===== src/rtl/sys_ctrl_bus_arbiter.sv =====
// sys_ctrl_bus_arbiter
// Shares the CPU/VRAM memory bus between the CPU core and the debug port
// that sys_ctrl_fsm drives. It runs the halt handshake with the CPU, moves
// bus ownership between the two sides, and returns debug read data with a
// one-cycle valid strobe.
//
// Optional build macro: SYS_CTRL_BUS_WPROT_EN
//   When defined, this adds the WPROT_BASE parameter and the sticky
//   wprot_hit output. Debug writes at or above WPROT_BASE are then blocked.
module sys_ctrl_bus_arbiter #(
    parameter int unsigned ADDR_W       = 16,
    parameter int unsigned DATA_W       = 8,
    parameter int unsigned RD_LAT       = 1,
`ifdef SYS_CTRL_BUS_WPROT_EN
    parameter logic [ADDR_W-1:0] WPROT_BASE = 'h8000,
`endif
    parameter int unsigned HALT_TIMEOUT = 1024
) (
    input  logic              clk,
    input  logic              rst,
    input  logic              dbg_halt_req,
    input  logic [ADDR_W-1:0] dbg_addr,
    input  logic [DATA_W-1:0] dbg_wdata,
    input  logic              dbg_we,
    input  logic              dbg_re,
    output logic [DATA_W-1:0] dbg_rdata,
    output logic              dbg_rvalid,
    output logic              dbg_granted,
    output logic              dbg_busy,
    output logic              halt_timeout,
`ifdef SYS_CTRL_BUS_WPROT_EN
    output logic              wprot_hit,
`endif
    input  logic [ADDR_W-1:0] cpu_bus_addr,
    input  logic [DATA_W-1:0] cpu_bus_wdata,
    input  logic              cpu_bus_we,
    output logic [DATA_W-1:0] cpu_bus_rdata,
    output logic              cpu_halt,
    input  logic              cpu_is_halted,
    output logic [ADDR_W-1:0] mem_addr,
    output logic [DATA_W-1:0] mem_wdata,
    output logic              mem_we,
    input  logic [DATA_W-1:0] mem_rdata
);

    localparam int unsigned CNT_W = (HALT_TIMEOUT > 1) ? $clog2(HALT_TIMEOUT) : 1;
    localparam logic [CNT_W-1:0] TO_LAST = CNT_W'(HALT_TIMEOUT - 1);
    localparam logic [2:0]       RD_LAST = 3'(RD_LAT - 1);

    typedef enum logic [2:0] {
        CPU_OWN,
        HALT_WAIT,
        DBG_IDLE,
        DBG_READ,
        RELEASE
    } state_t;

    state_t            state;
    state_t            state_nxt;
    logic [CNT_W-1:0]  to_cnt;
    logic [2:0]        rd_cnt;
    logic [ADDR_W-1:0] rd_addr;
    logic              rd_last;
    logic              read_go;
    logic              dbg_wr_ok;
    logic              dbg_wr_prot;

    assign rd_last = (state == DBG_READ) && (rd_cnt == RD_LAST);
    assign read_go = (state == DBG_IDLE) && dbg_halt_req && dbg_re && !dbg_we;

`ifdef SYS_CTRL_BUS_WPROT_EN
    assign dbg_wr_prot = (dbg_addr >= WPROT_BASE);
`else
    assign dbg_wr_prot = 1'b0;
`endif
    assign dbg_wr_ok = (state == DBG_IDLE) && dbg_we && !dbg_wr_prot;

    // Ownership and status flags come straight from the state register.
    assign cpu_halt      = (state == HALT_WAIT) || (state == DBG_IDLE) || (state == DBG_READ);
    assign dbg_granted   = (state == DBG_IDLE) || (state == DBG_READ);
    assign dbg_busy      = (state == DBG_READ);
    assign cpu_bus_rdata = mem_rdata;

    // State register.
    always_ff @(posedge clk or negedge rst) begin
        if (!rst) begin
            state <= CPU_OWN;
        end else begin
            state <= state_nxt;
        end
    end

    // Next-state logic for the ownership handshake.
    always_comb begin
        state_nxt = state;
        case (state)
            CPU_OWN: begin
                if (dbg_halt_req) state_nxt = HALT_WAIT;
            end
            HALT_WAIT: begin
                if (!dbg_halt_req)      state_nxt = RELEASE;
                else if (cpu_is_halted) state_nxt = DBG_IDLE;
            end
            DBG_IDLE: begin
                if (!dbg_halt_req) state_nxt = RELEASE;
                else if (read_go)  state_nxt = DBG_READ;
            end
            DBG_READ: begin
                // A read that is already in flight always completes before release.
                if (rd_last) state_nxt = dbg_halt_req ? DBG_IDLE : RELEASE;
            end
            RELEASE: begin
                if (dbg_halt_req)        state_nxt = HALT_WAIT;
                else if (!cpu_is_halted) state_nxt = CPU_OWN;
            end
            default: state_nxt = CPU_OWN;
        endcase
    end

    // Halt-wait counter (saturating) and the sticky timeout flag.
    always_ff @(posedge clk or negedge rst) begin
        if (!rst) begin
            to_cnt       <= '0;
            halt_timeout <= 1'b0;
        end else begin
            if (state == HALT_WAIT) begin
                if (to_cnt != TO_LAST) to_cnt <= to_cnt + 1'b1;
                if (!cpu_is_halted && (to_cnt == TO_LAST)) halt_timeout <= 1'b1;
            end else begin
                to_cnt <= '0;
            end
        end
    end

    // Debug read path: latch the address, count the latency, and capture the data.
    always_ff @(posedge clk or negedge rst) begin
        if (!rst) begin
            rd_addr    <= '0;
            rd_cnt     <= '0;
            dbg_rdata  <= '0;
            dbg_rvalid <= 1'b0;
        end else begin
            dbg_rvalid <= rd_last;
            if (read_go) begin
                rd_addr <= dbg_addr;
                rd_cnt  <= '0;
            end else if ((state == DBG_READ) && !rd_last) begin
                rd_cnt <= rd_cnt + 1'b1;
            end
            if (rd_last) dbg_rdata <= mem_rdata;
        end
    end

`ifdef SYS_CTRL_BUS_WPROT_EN
    // Sticky flag that records a blocked debug write; only reset clears it.
    always_ff @(posedge clk or negedge rst) begin
        if (!rst) begin
            wprot_hit <= 1'b0;
        end else if ((state == DBG_IDLE) && dbg_we && dbg_wr_prot) begin
            wprot_hit <= 1'b1;
        end
    end
`endif

    // Memory bus mux. While in DBG_IDLE the live dbg_addr is used so that a
    // write lands in the same cycle. The other debug states present the latched
    // read address.
    always_comb begin
        mem_addr  = cpu_bus_addr;
        mem_wdata = cpu_bus_wdata;
        mem_we    = cpu_bus_we;
        if ((state != CPU_OWN) && (state != HALT_WAIT)) begin
            mem_addr  = (state == DBG_IDLE) ? dbg_addr : rd_addr;
            mem_wdata = dbg_wdata;
            mem_we    = dbg_wr_ok;
        end
        if (!rst) mem_we = 1'b0;
    end

endmodule

===== config.mk =====
export PLATFORM = asap7
export DESIGN_NAME = sys_ctrl_bus_arbiter
export DESIGN_NICKNAME = d
export VERILOG_FILES = /design/src/rtl/sys_ctrl_bus_arbiter.sv
export SDC_FILE = /design/constraint.sdc
export NUM_CORES = 1
export LEC_CHECK = 0
export ABC_AREA = 1
export BUFFER_PORTS_ARGS = -buffer_cell BUFx2_ASAP7_75t_R
export CAP_MARGIN = 20
export CORE_AREA = 1.2 1.2 12.2 13.5
export CORNER = WC
export DETAILED_ROUTE_END_ITERATION = 12
export DIE_AREA = 0 0 13.4 14.7
export SYNTH_ARGS = -nofsm -noshare
export SYNTH_HDL_FRONTEND = slang
export SYNTH_SLANG_ARGS = --single-unit

===== constraint.sdc =====
# times in ps, capacitances in fF
create_clock -name clk -period 575 [get_ports clk]
set_input_delay 86.25 -clock clk [delete_from_list [all_inputs] [get_ports clk]]
set_output_delay 86.25 -clock clk [all_outputs]
set_load 0.5 [all_outputs]

==> results of run 1 <==
## final cells by class
class	instances	area share, %
Multi-Input combinational cell	190	38.5
Sequential cell	42	31.2
Timing Repair Buffer	119	17.3
Tap cell	90	5.14
Tie cell	42	3.60
Inverter	27	2.46
Clock buffer	6	1.40
Clock inverter	2	0.371
## cell families (layout without fill, tap and decap cells)
| group | Yosys count | in the layout | synth area share [%] |
|---|---|---|---|
| buf+inv | 52 | 154 | 8.74 |
| other cells | 1 | 42 | 0.112 |
| xor+xnor | 8 | 8 | 3.29 |
| flops | 42 | 42 | 40.8 |
| compound gates | 89 | 89 | 24.1 |
| simple gates | 93 | 93 | 23.0 |
## per-layer routing
metal	global-route usage, %	vias up
M1	-	1176
M2	11.0	1567
M3	9.67	167
M4	1.99	62
M5	2.71	0
M6	0	0
M7	0	-
## synth_stat cells, types with 2 or more instances
master	number
XOR2x2	6
NOR2x2	3
DFFASRHQNx1	42
AND2x2	3
NAND3x1	4
AO21x2	10
BUFx3	2
XNOR2x2	2
AO21x1	43
NAND2x1	10
AOI21x1	3
OA22x2	16
NOR2x1	53
BUFx6f	4
AND3x1	13
OA21x2	8
OAI21x1	6
BUFx2	18
OR3x1	2
INVx1	25
## timing repair
action / 4_1_cts / 5_1_grt
endpoints found under the setup margin: 13 / 0
gates resized for setup: 1 / 0
setup buffers: 2 / 0
## metrics by stage
| stage | instances | cell area (sq um) |
|---|---|---|
| 2_1_floorplan | 326 | 40.8 |
| 3_3_place_gp | 508 | 50.0 |
| 3_5_place_dp | 508 | 50.0 |
| 4_1_cts | 518 | 51.0 |
| 5_1_grt | 518 | 51.0 |
| 6_report | 518 | 51.0 |
## how the worst max path moves through the flow
stage | end | slack [ps]
final | mem_addr[14] | 27
after global routing | mem_addr[14] | 5
after CTS | mem_addr[14] | 25
after global placement | mem_addr[13] | 85
after detailed placement | mem_addr[14] | 75
after floorplan | mem_addr[10] | 134
## sequential cells by signal, summed over array words and instances (netlist names)
name / count
state: 3
rd_addr: 16
dbg_rvalid: 1
to_cnt: 10
dbg_rdata: 8
rd_cnt: 3
halt_timeout: 1
## power by group
group	internal [mW]	switching (mW)
clock network	0.0197	0.0235
logic	0.119	0.0977
registers	0.0948	0.0210
## critical path: stages (launching register included)
cell	delay, ps
DFFASRHQNx1	99
BUFx2	70
NAND2x2	36
BUFx2	88
OA22x2	54
BUFx2	26
==> results.json, run 1 <==
{
  "status": "completed",
  "final_cell_mix": "116 x BUFx2, 53 x NOR2x1, 43 x AO21x1",
  "io_pins": 109,
  "ctsRootBufferMaster": "BUFx4",
  "setup_viol": 0,
  "wl_per_cell_microns": 1.65,
  "vias": 2972,
  "num_rows": 45,
  "r2r_end": "rd_addr[13]",
  "top_layer": "M5",
  "start_util_pct": 29.5,
  "crit_path_start_kind": "flip-flop",
  "wl_m2_microns": 329,
  "diodes": 0,
  "worst_slew_pin_slew_ps": 152,
  "ys_warn_count": 1,
  "finalCritPeriodShare_pct": 95.3,
  "nets": 490,
  "ys.flop_type": "DFFASRHQNx1",
  "fp.dieW_microns": 13.4,
  "worstSetupStartpoint": "state[1]",
  "peakVddDrop_uv": 2510,
  "min_period_ps": 548,
  "crit_required_ps": 489,
  "grt_pass1_vias": 2943,
  "drc": 0,
  "slew_headroom_pct": 52.6,
  "die_h_microns": 14.7,
  "fmax_ghz": 1.83,
  "hold_path.class": "in -> async",
  "final_util_pct": 38.5,
  "first_pass_iters": 2,
  "nFillCells": 688,
  "via_per_inst": 5.74,
  "cts_inserted_buffers": 5,
  "detailedPlace.worstSlack_ps": 75.1,
  "async_flop_share_pct": 100,
  "layout_setup_ws_ps": 27.3,
  "dr_wl_m4_microns": 84,
  "cts-hold-fix-buffers": 0,
  "route.m3.wl_microns": 374,
  "synth_top_area_share_pct": 40.8,
  "powerDensity_nw_per_um2": 7370,
  "dpl.hpwl_microns": 686,
  "rsz0062_at_grt": "no",
  "yosysSeqAreaShare_pct": 40.8,
  "drive_above_1_share_pct": 42.3,
  "syn_area_sq_um": 39.0,
  "finalHoldViolCount": 0,
  "power_uw": 376,
  "die_area_sq_um": 197,
  "core_area_sq_um": 133,
  "place.gp.congestion": 0.523,
  "avgSynthCellArea_sq_um": 0.137,
  "critPathCaptureType": "output port",
  "ant_nets": 0,
  "clk_latency_ps": 83,
  "cts_sinks": 42,
  "p_leak_nw": 479,
  "final_common_cell": "BUFx2",
  "initialDrtViolationCount": 83,
  "worst_ep_arrival_time_ps": 461,
  "max_cap_violations": 0,
  "syn2layout_area_growth_pct": 30.7,
  "overflow": 0,
  "clkTransAtPathRegs_ps": 39,
  "routed_wirelength_microns": 855,
  "ys_seq_elements": 42,
  "synth_top_area_cell": "DFFASRHQNx1",
  "rrSetupSlack_ps": 117,
  "postSynthCellCount": 285,
  "h-tree-depth": 2,
  "regArea_sq_um": 15.9,
  "crit_path_max_fanout": 25,
  "clk_path_buf_depth": 2,
  "grt_max_degree": 26,
  "crit_type": "reg -> out",
  "whs_ps": 18.9,
  "slew_viol_final": 0,
  "reg2regPathDepth": 7,
  "cts_tree": "built",
  "yosys-top-cells-area": "DFFASRHQNx1 41%, NOR2x1 12%, AO21x1 9.6%",
  "grt_pass1_wl_mm": 1.33,
  "timing.setup.tns_ps": 0,
  "grt_usage_pct": 5.17,
  "yosysUniqueCellTypes": 32,
  "rr_startpoint": "state[1]",
  "portBuffers": 108,
  "fin_worst_skew_ps": 6.26,
  "multi_input_area_sq_um": 19.7
}
No activity file was read; power rests on OpenSTA's default activity.
==> inputs of run 2 (changes only) <==
- CAP_MARGIN: 20 -> unset
- REMOVE_ABC_BUFFERS: unset -> 1
==> run 2 against run 1 <==
Critical path depth rose by 1. Flip-flop and latch count unchanged. Via count grew 2.2%. Hold slack got worse by 9.8 ps. Global-route usage is 0.40 points higher. Routed wire length is 5.3% higher. Clock power fell by 6.2%. Combinational power about the same. Clock skew is 1.6 ps lower. Die area did not move. Cell area is 0.80% lower. Count of clock-buffer cells in the layout unchanged. Critical endpoint is now mem_addr[0]. Highest routed layer unchanged.
==> results.json, run 2 (synthesis gave the netlist of run 1 again) <==
{
  "ctsRootBufferMaster": "BUFx4",
  "slew_headroom_pct": 38.9,
  "p_leak_nw": 470,
  "internal_power_uw": 229,
  "cts_tree": "built",
  "routed_wirelength_microns": 900,
  "diodes": 0,
  "fmax_ghz": 1.82,
  "portBuffers": 108,
  "dp.cells": 506,
  "syn2layout_area_growth_pct": 29.7,
  "fp.dieW_microns": 13.4,
  "worst_ep_arrival_time_ps": 464,
  "min_period_ps": 550,
  "finalNonFillerCells": 514,
  "seqPwrFrac_pct": 31.3,
  "cts_inserted_buffers": 5,
  "crit_required_ps": 489,
  "final_common_cell": "BUFx2",
  "crit_path_start_kind": "flip-flop",
  "max_cap_violations": 0,
  "num_rows": 45,
  "via_per_inst": 5.91,
  "h-tree-depth": 2,
  "dpl.hpwl_microns": 706,
  "fin_worst_skew_ps": 4.63,
  "grt_pass1_wl_mm": 1.41,
  "timing.setup.tns_ps": 0,
  "slowest_delay_ps": 111,
  "largest_register_ffs": 16,
  "overflow": 0,
  "slew_viol_final": 0,
  "setup_viol": 0,
  "finalCritPeriodShare_pct": 95.7,
  "first_pass_iters": 2,
  "grt_usage_pct": 5.57,
  "drc": 0,
  "grt_pass1_vias": 2992,
  "drive_above_1_share_pct": 41.7,
  "powerDensity_nw_per_um2": 7320,
  "cp_slowest_cell": "DFFASRHQNx1",
  "clkTransAtPathRegs_ps": 37,
  "core_area_sq_um": 133,
  "cts-hold-fix-buffers": 0,
  "peakVddDrop_uv": 2670,
  "die_h_microns": 14.7,
  "start_util_pct": 29.5,
  "die_area_sq_um": 197,
  "crit_type": "reg -> out",
  "cts_setup_buffers": 0,
  "vias": 3038,
  "top_register": "rd_addr",
  "clk_path_buf_depth": 2,
  "critPathCaptureType": "output port",
  "ant_nets": 0,
  "switching_power_uw": 141,
  "nets": 486,
  "swShare_pct": 38.1,
  "final_cell_mix": "113 x BUFx2, 53 x NOR2x1, 43 x AO21x1",
  "top_regs": "rd_addr x16, to_cnt x10, dbg_rdata x8",
  "io_pins": 109,
  "wl_per_cell_microns": 1.75,
  "cts_sinks": 42,
  "status": "completed",
  "clk_latency_ps": 82,
  "finalHoldViolCount": 0,
  "initialDrtViolationCount": 67,
  "crit_path_max_fanout": 32,
  "worst_slew_pin_slew_ps": 196,
  "place.gp.congestion": 0.568,
  "cp_cell_sequence": "INVx1, NAND3x1, INVx4, AO21x1, OA22x2, BUFx2",
  "final_cell_area_sq_um": 50.6,
  "placed_cell_area_sq_um": 49.8,
  "hold_path.class": "in -> async",
  "rsz0062_at_grt": "no",
  "grt_max_degree": 33,
  "power_frac_clock_pct": 10.9,
  "combPwrFrac_pct": 57.7
}
==> run 2: metal layers <==
| layer | wire, microns | track usage, % | part of all wire [%] |
|---|---|---|---|
| M7 | 0 | 0 | 0 |
| M6 | 0 | 0 | 0 |
| M5 | 81 | 3.34 | 9.0 |
| M4 | 72 | 1.87 | 8.0 |
| M3 | 416 | 10.5 | 46 |
| M2 | 330 | 11.7 | 37 |
==> run 2: final cells by class <==
type	count	area, sq um
multi-input cells	190	19.7
flip-flops and latches	42	15.9
well taps	90	2.62
fillers	657	81.9
tie cells	42	1.84
clock buffers	6	0.685
clock inverters	2	0.146
repair buffers	115	8.47
inverters	27	1.28
==> run 2: worst paths after layout <==
kind                                 to  slack [ps]          from  cells past startpoint
min in group clk           dbg_rdata[1]          31  mem_rdata[1]                      2
setup / recovery            mem_addr[0]          25      state[1]                      6
setup reg to reg             rd_addr[5]         103      state[1]                      7
hold / removal               rd_addr[6]           9           rst                      1
max in group asynchronous     to_cnt[2]         403           rst                      2
hold reg to reg            halt_timeout          99  halt_timeout                      2
==> run 2: metrics by stage <==
step | utilization [%] | hold WS [ps] | power (mW) | worst slack (ps)
finish | 38.2 | 9.17 | 0.371 | 24.9
global route | 38.2 | 6.66 | 0.390 | 3.61
CTS | 38.2 | 7.10 | 0.376 | 0.0348
detailed placement | 37.5 | 101 | 0.335 | 87.5
global placement | 37.5 | 99.0 | 0.334 | 93.0
floorplan | - | 58.0 | 0.270 | -13.5
==> run 2: critical path: cells and delay by family, from the launching register on <==
| family | cells | cell delay [ps] |
|---|---|---|
| buffers and inverters | 3 | 123 |
| and+or+nand+nor | 1 | 45 |
| AOI/OAI and AO/OA | 2 | 89 |
| DFF | 1 | 111 |
==> run 2: timing repair <==
action	4_1_cts	5_1_grt
setup endpoints to repair	16	17
hold endpoints to repair	0	0
resized for setup	1	2
pin swaps	0	0
==> run 2: power by group through the flow <==
stage	Clock (mW)	Sequential [mW]	Combinational (mW)
after floorplan	0	0.123	0.147
after global placement	0	0.118	0.216
after detailed placement	0	0.118	0.217
after CTS	0.0419	0.116	0.218
after global routing	0.0437	0.118	0.229
final	0.0405	0.116	0.214
==> inputs of run 3 (changes only) <==
- clock period: 575 -> 520 ps (I/O delays scaled with it)
==> run 3 against run 2 <==
Die area did not move. Utilization rose by 0.73 points. Register-to-register slack got worse by 34 ps. Global-route usage barely moved. Critical endpoint is now mem_addr[7]. Largest cell class unchanged.
==> results.json, run 3 (synthesis gave the netlist of run 1 again) <==
{
  "crit_path_start_kind": "flip-flop",
  "diodes": 0,
  "combPwrFrac_pct": 57.6,
  "dp.cells": 510,
  "status": "completed",
  "drive_above_1_share_pct": 43.1,
  "hold_path.class": "in -> async",
  "min_period_ps": 505,
  "top_regs": "rd_addr x16, to_cnt x10, dbg_rdata x8",
  "fmax_ghz": 1.98,
  "max_cap_violations": 0,
  "io_pins": 109,
  "syn2layout_area_growth_pct": 32.2,
  "ctsRootBufferMaster": "BUFx4",
  "timing.setup.tns_ps": 0,
  "internal_power_uw": 266,
  "crit_type": "reg -> out",
  "via_per_inst": 5.87,
  "fin_worst_skew_ps": 5.92,
  "nets": 494,
  "h-tree-depth": 2,
  "placed_cell_area_sq_um": 50.2,
  "wl_per_cell_microns": 1.75,
  "slew_headroom_pct": 48.4,
  "peakVddDrop_uv": 3420,
  "first_pass_iters": 3,
  "ant_nets": 0,
  "vias": 3065,
  "final_cell_mix": "117 x BUFx2, 53 x NOR2x1, 43 x AO21x1",
  "place.gp.congestion": 0.564,
  "finalNonFillerCells": 522,
  "cts_inserted_buffers": 5,
  "route.m3.wl_microns": 422,
  "initialDrtViolationCount": 50,
  "clk_path_buf_depth": 2,
  "top_register": "rd_addr",
  "final_util_pct": 38.9,
  "core_area_sq_um": 133,
  "rsz0062_at_grt": "no",
  "clkTransAtPathRegs_ps": 36,
  "finalCritPeriodShare_pct": 97.2,
  "grt_usage_pct": 5.60,
  "grt_pass1_wl_mm": 1.42,
  "slew_viol_final": 0,
  "dr_wl_m4_microns": 79,
  "swShare_pct": 37.3,
  "final_common_cell": "BUFx2",
  "critPathCaptureType": "output port",
  "portBuffers": 108,
  "dpl.hpwl_microns": 702,
  "setup_viol": 0,
  "whs_ps": 9.11,
  "routed_wirelength_microns": 916,
  "seqPwrFrac_pct": 30.2,
  "fp.dieW_microns": 13.4,
  "power_frac_clock_pct": 12.2,
  "die_h_microns": 14.7,
  "wl_m2_microns": 340,
  "clk_latency_ps": 83,
  "overflow": 0,
  "powerDensity_nw_per_um2": 8240,
  "crit_path_max_fanout": 32,
  "final_cell_area_sq_um": 51.6,
  "grt_max_degree": 33,
  "start_util_pct": 29.5,
  "p_leak_nw": 496,
  "cts_tree": "built",
  "largest_register_ffs": 16,
  "cts_sinks": 42,
  "die_area_sq_um": 197,
  "worst_ep_arrival_time_ps": 427,
  "crit_required_ps": 442,
  "worst_slew_pin_slew_ps": 165,
  "num_rows": 45,
  "switching_power_uw": 159,
  "grt_pass1_vias": 3003,
  "cts-hold-fix-buffers": 0,
  "drc": 0,
  "finalHoldViolCount": 0
}
==> run 3: cell count changes in the layout (fill, tap and decap cells not counted), sizes merged <==
| cell | before | now |
|---|---|---|
| INV | 29 | 28 |
| BUF | 121 | 130 |
==> run 3: final cells by class <==
cell class	instances	area [sq um]
tap	90	2.62
tie	42	1.84
fill	703	80.9
clock buffer	7	0.919
timing repair buffer	123	9.29
multi-input combinational	190	19.7
inverter	27	1.27
sequential	42	15.9
clock inverter	1	0.0729
==> run 3: critical path: stages (launching register included) <==
cell	delay [ps]
DFFASRHQNx1	104
INVx2	25
NAND3x1	33
INVx2	19
BUFx10	50
AO21x1	42
OA22x2	38
BUFx2	29
==> run 3: power by group through the flow <==
stage | Clock [mW] | Sequential (mW) | Combinational [mW]
2_1_floorplan | 0 | 0.136 | 0.162
3_3_place_gp | 0 | 0.131 | 0.240
3_5_place_dp | 0 | 0.132 | 0.241
4_1_cts | 0.0530 | 0.128 | 0.247
5_1_grt | 0.0547 | 0.130 | 0.260
6_report | 0.0519 | 0.128 | 0.245
==> run 3: path summary, 6_finish.rpt <==
path | from | to | slack [ps] | depth (start not counted)
max reg2reg | state[2] | rd_addr[7] | 70 | 9
min | rst | halt_timeout | 9 | 1
max in group asynchronous | rst | to_cnt[6] | 353 | 2
min reg2reg | halt_timeout | halt_timeout | 99 | 2
max | state[1] | mem_addr[7] | 15 | 7
min in group clk | mem_rdata[1] | dbg_rdata[1] | 23 | 2
==> run 3: per-layer routing <==
metal	up-vias	global-route usage, %	share of wire, %
M2	1620	11.7	37
M7	-	0	0
M6	0	0	0
M4	77	1.75	8.6
M1	1184	-	-
M3	184	10.9	46
M5	0	3.09	8.0
==> run 3: metrics by stage <==
stage,total power [mW],setup slack (ps)
final,0.425,14.6
after global routing,0.445,0.0654
after CTS,0.428,11.8
after detailed placement,0.373,69.7
after global placement,0.372,74.9
after floorplan,0.298,-60.2
==> run 3: timing repair <==
item,in CTS,in global routing
hold endpoints to repair,0,0
resized for setup,2,2
endpoints found under the setup margin,17,16
setup buffers,4,0
gates cloned,0,0
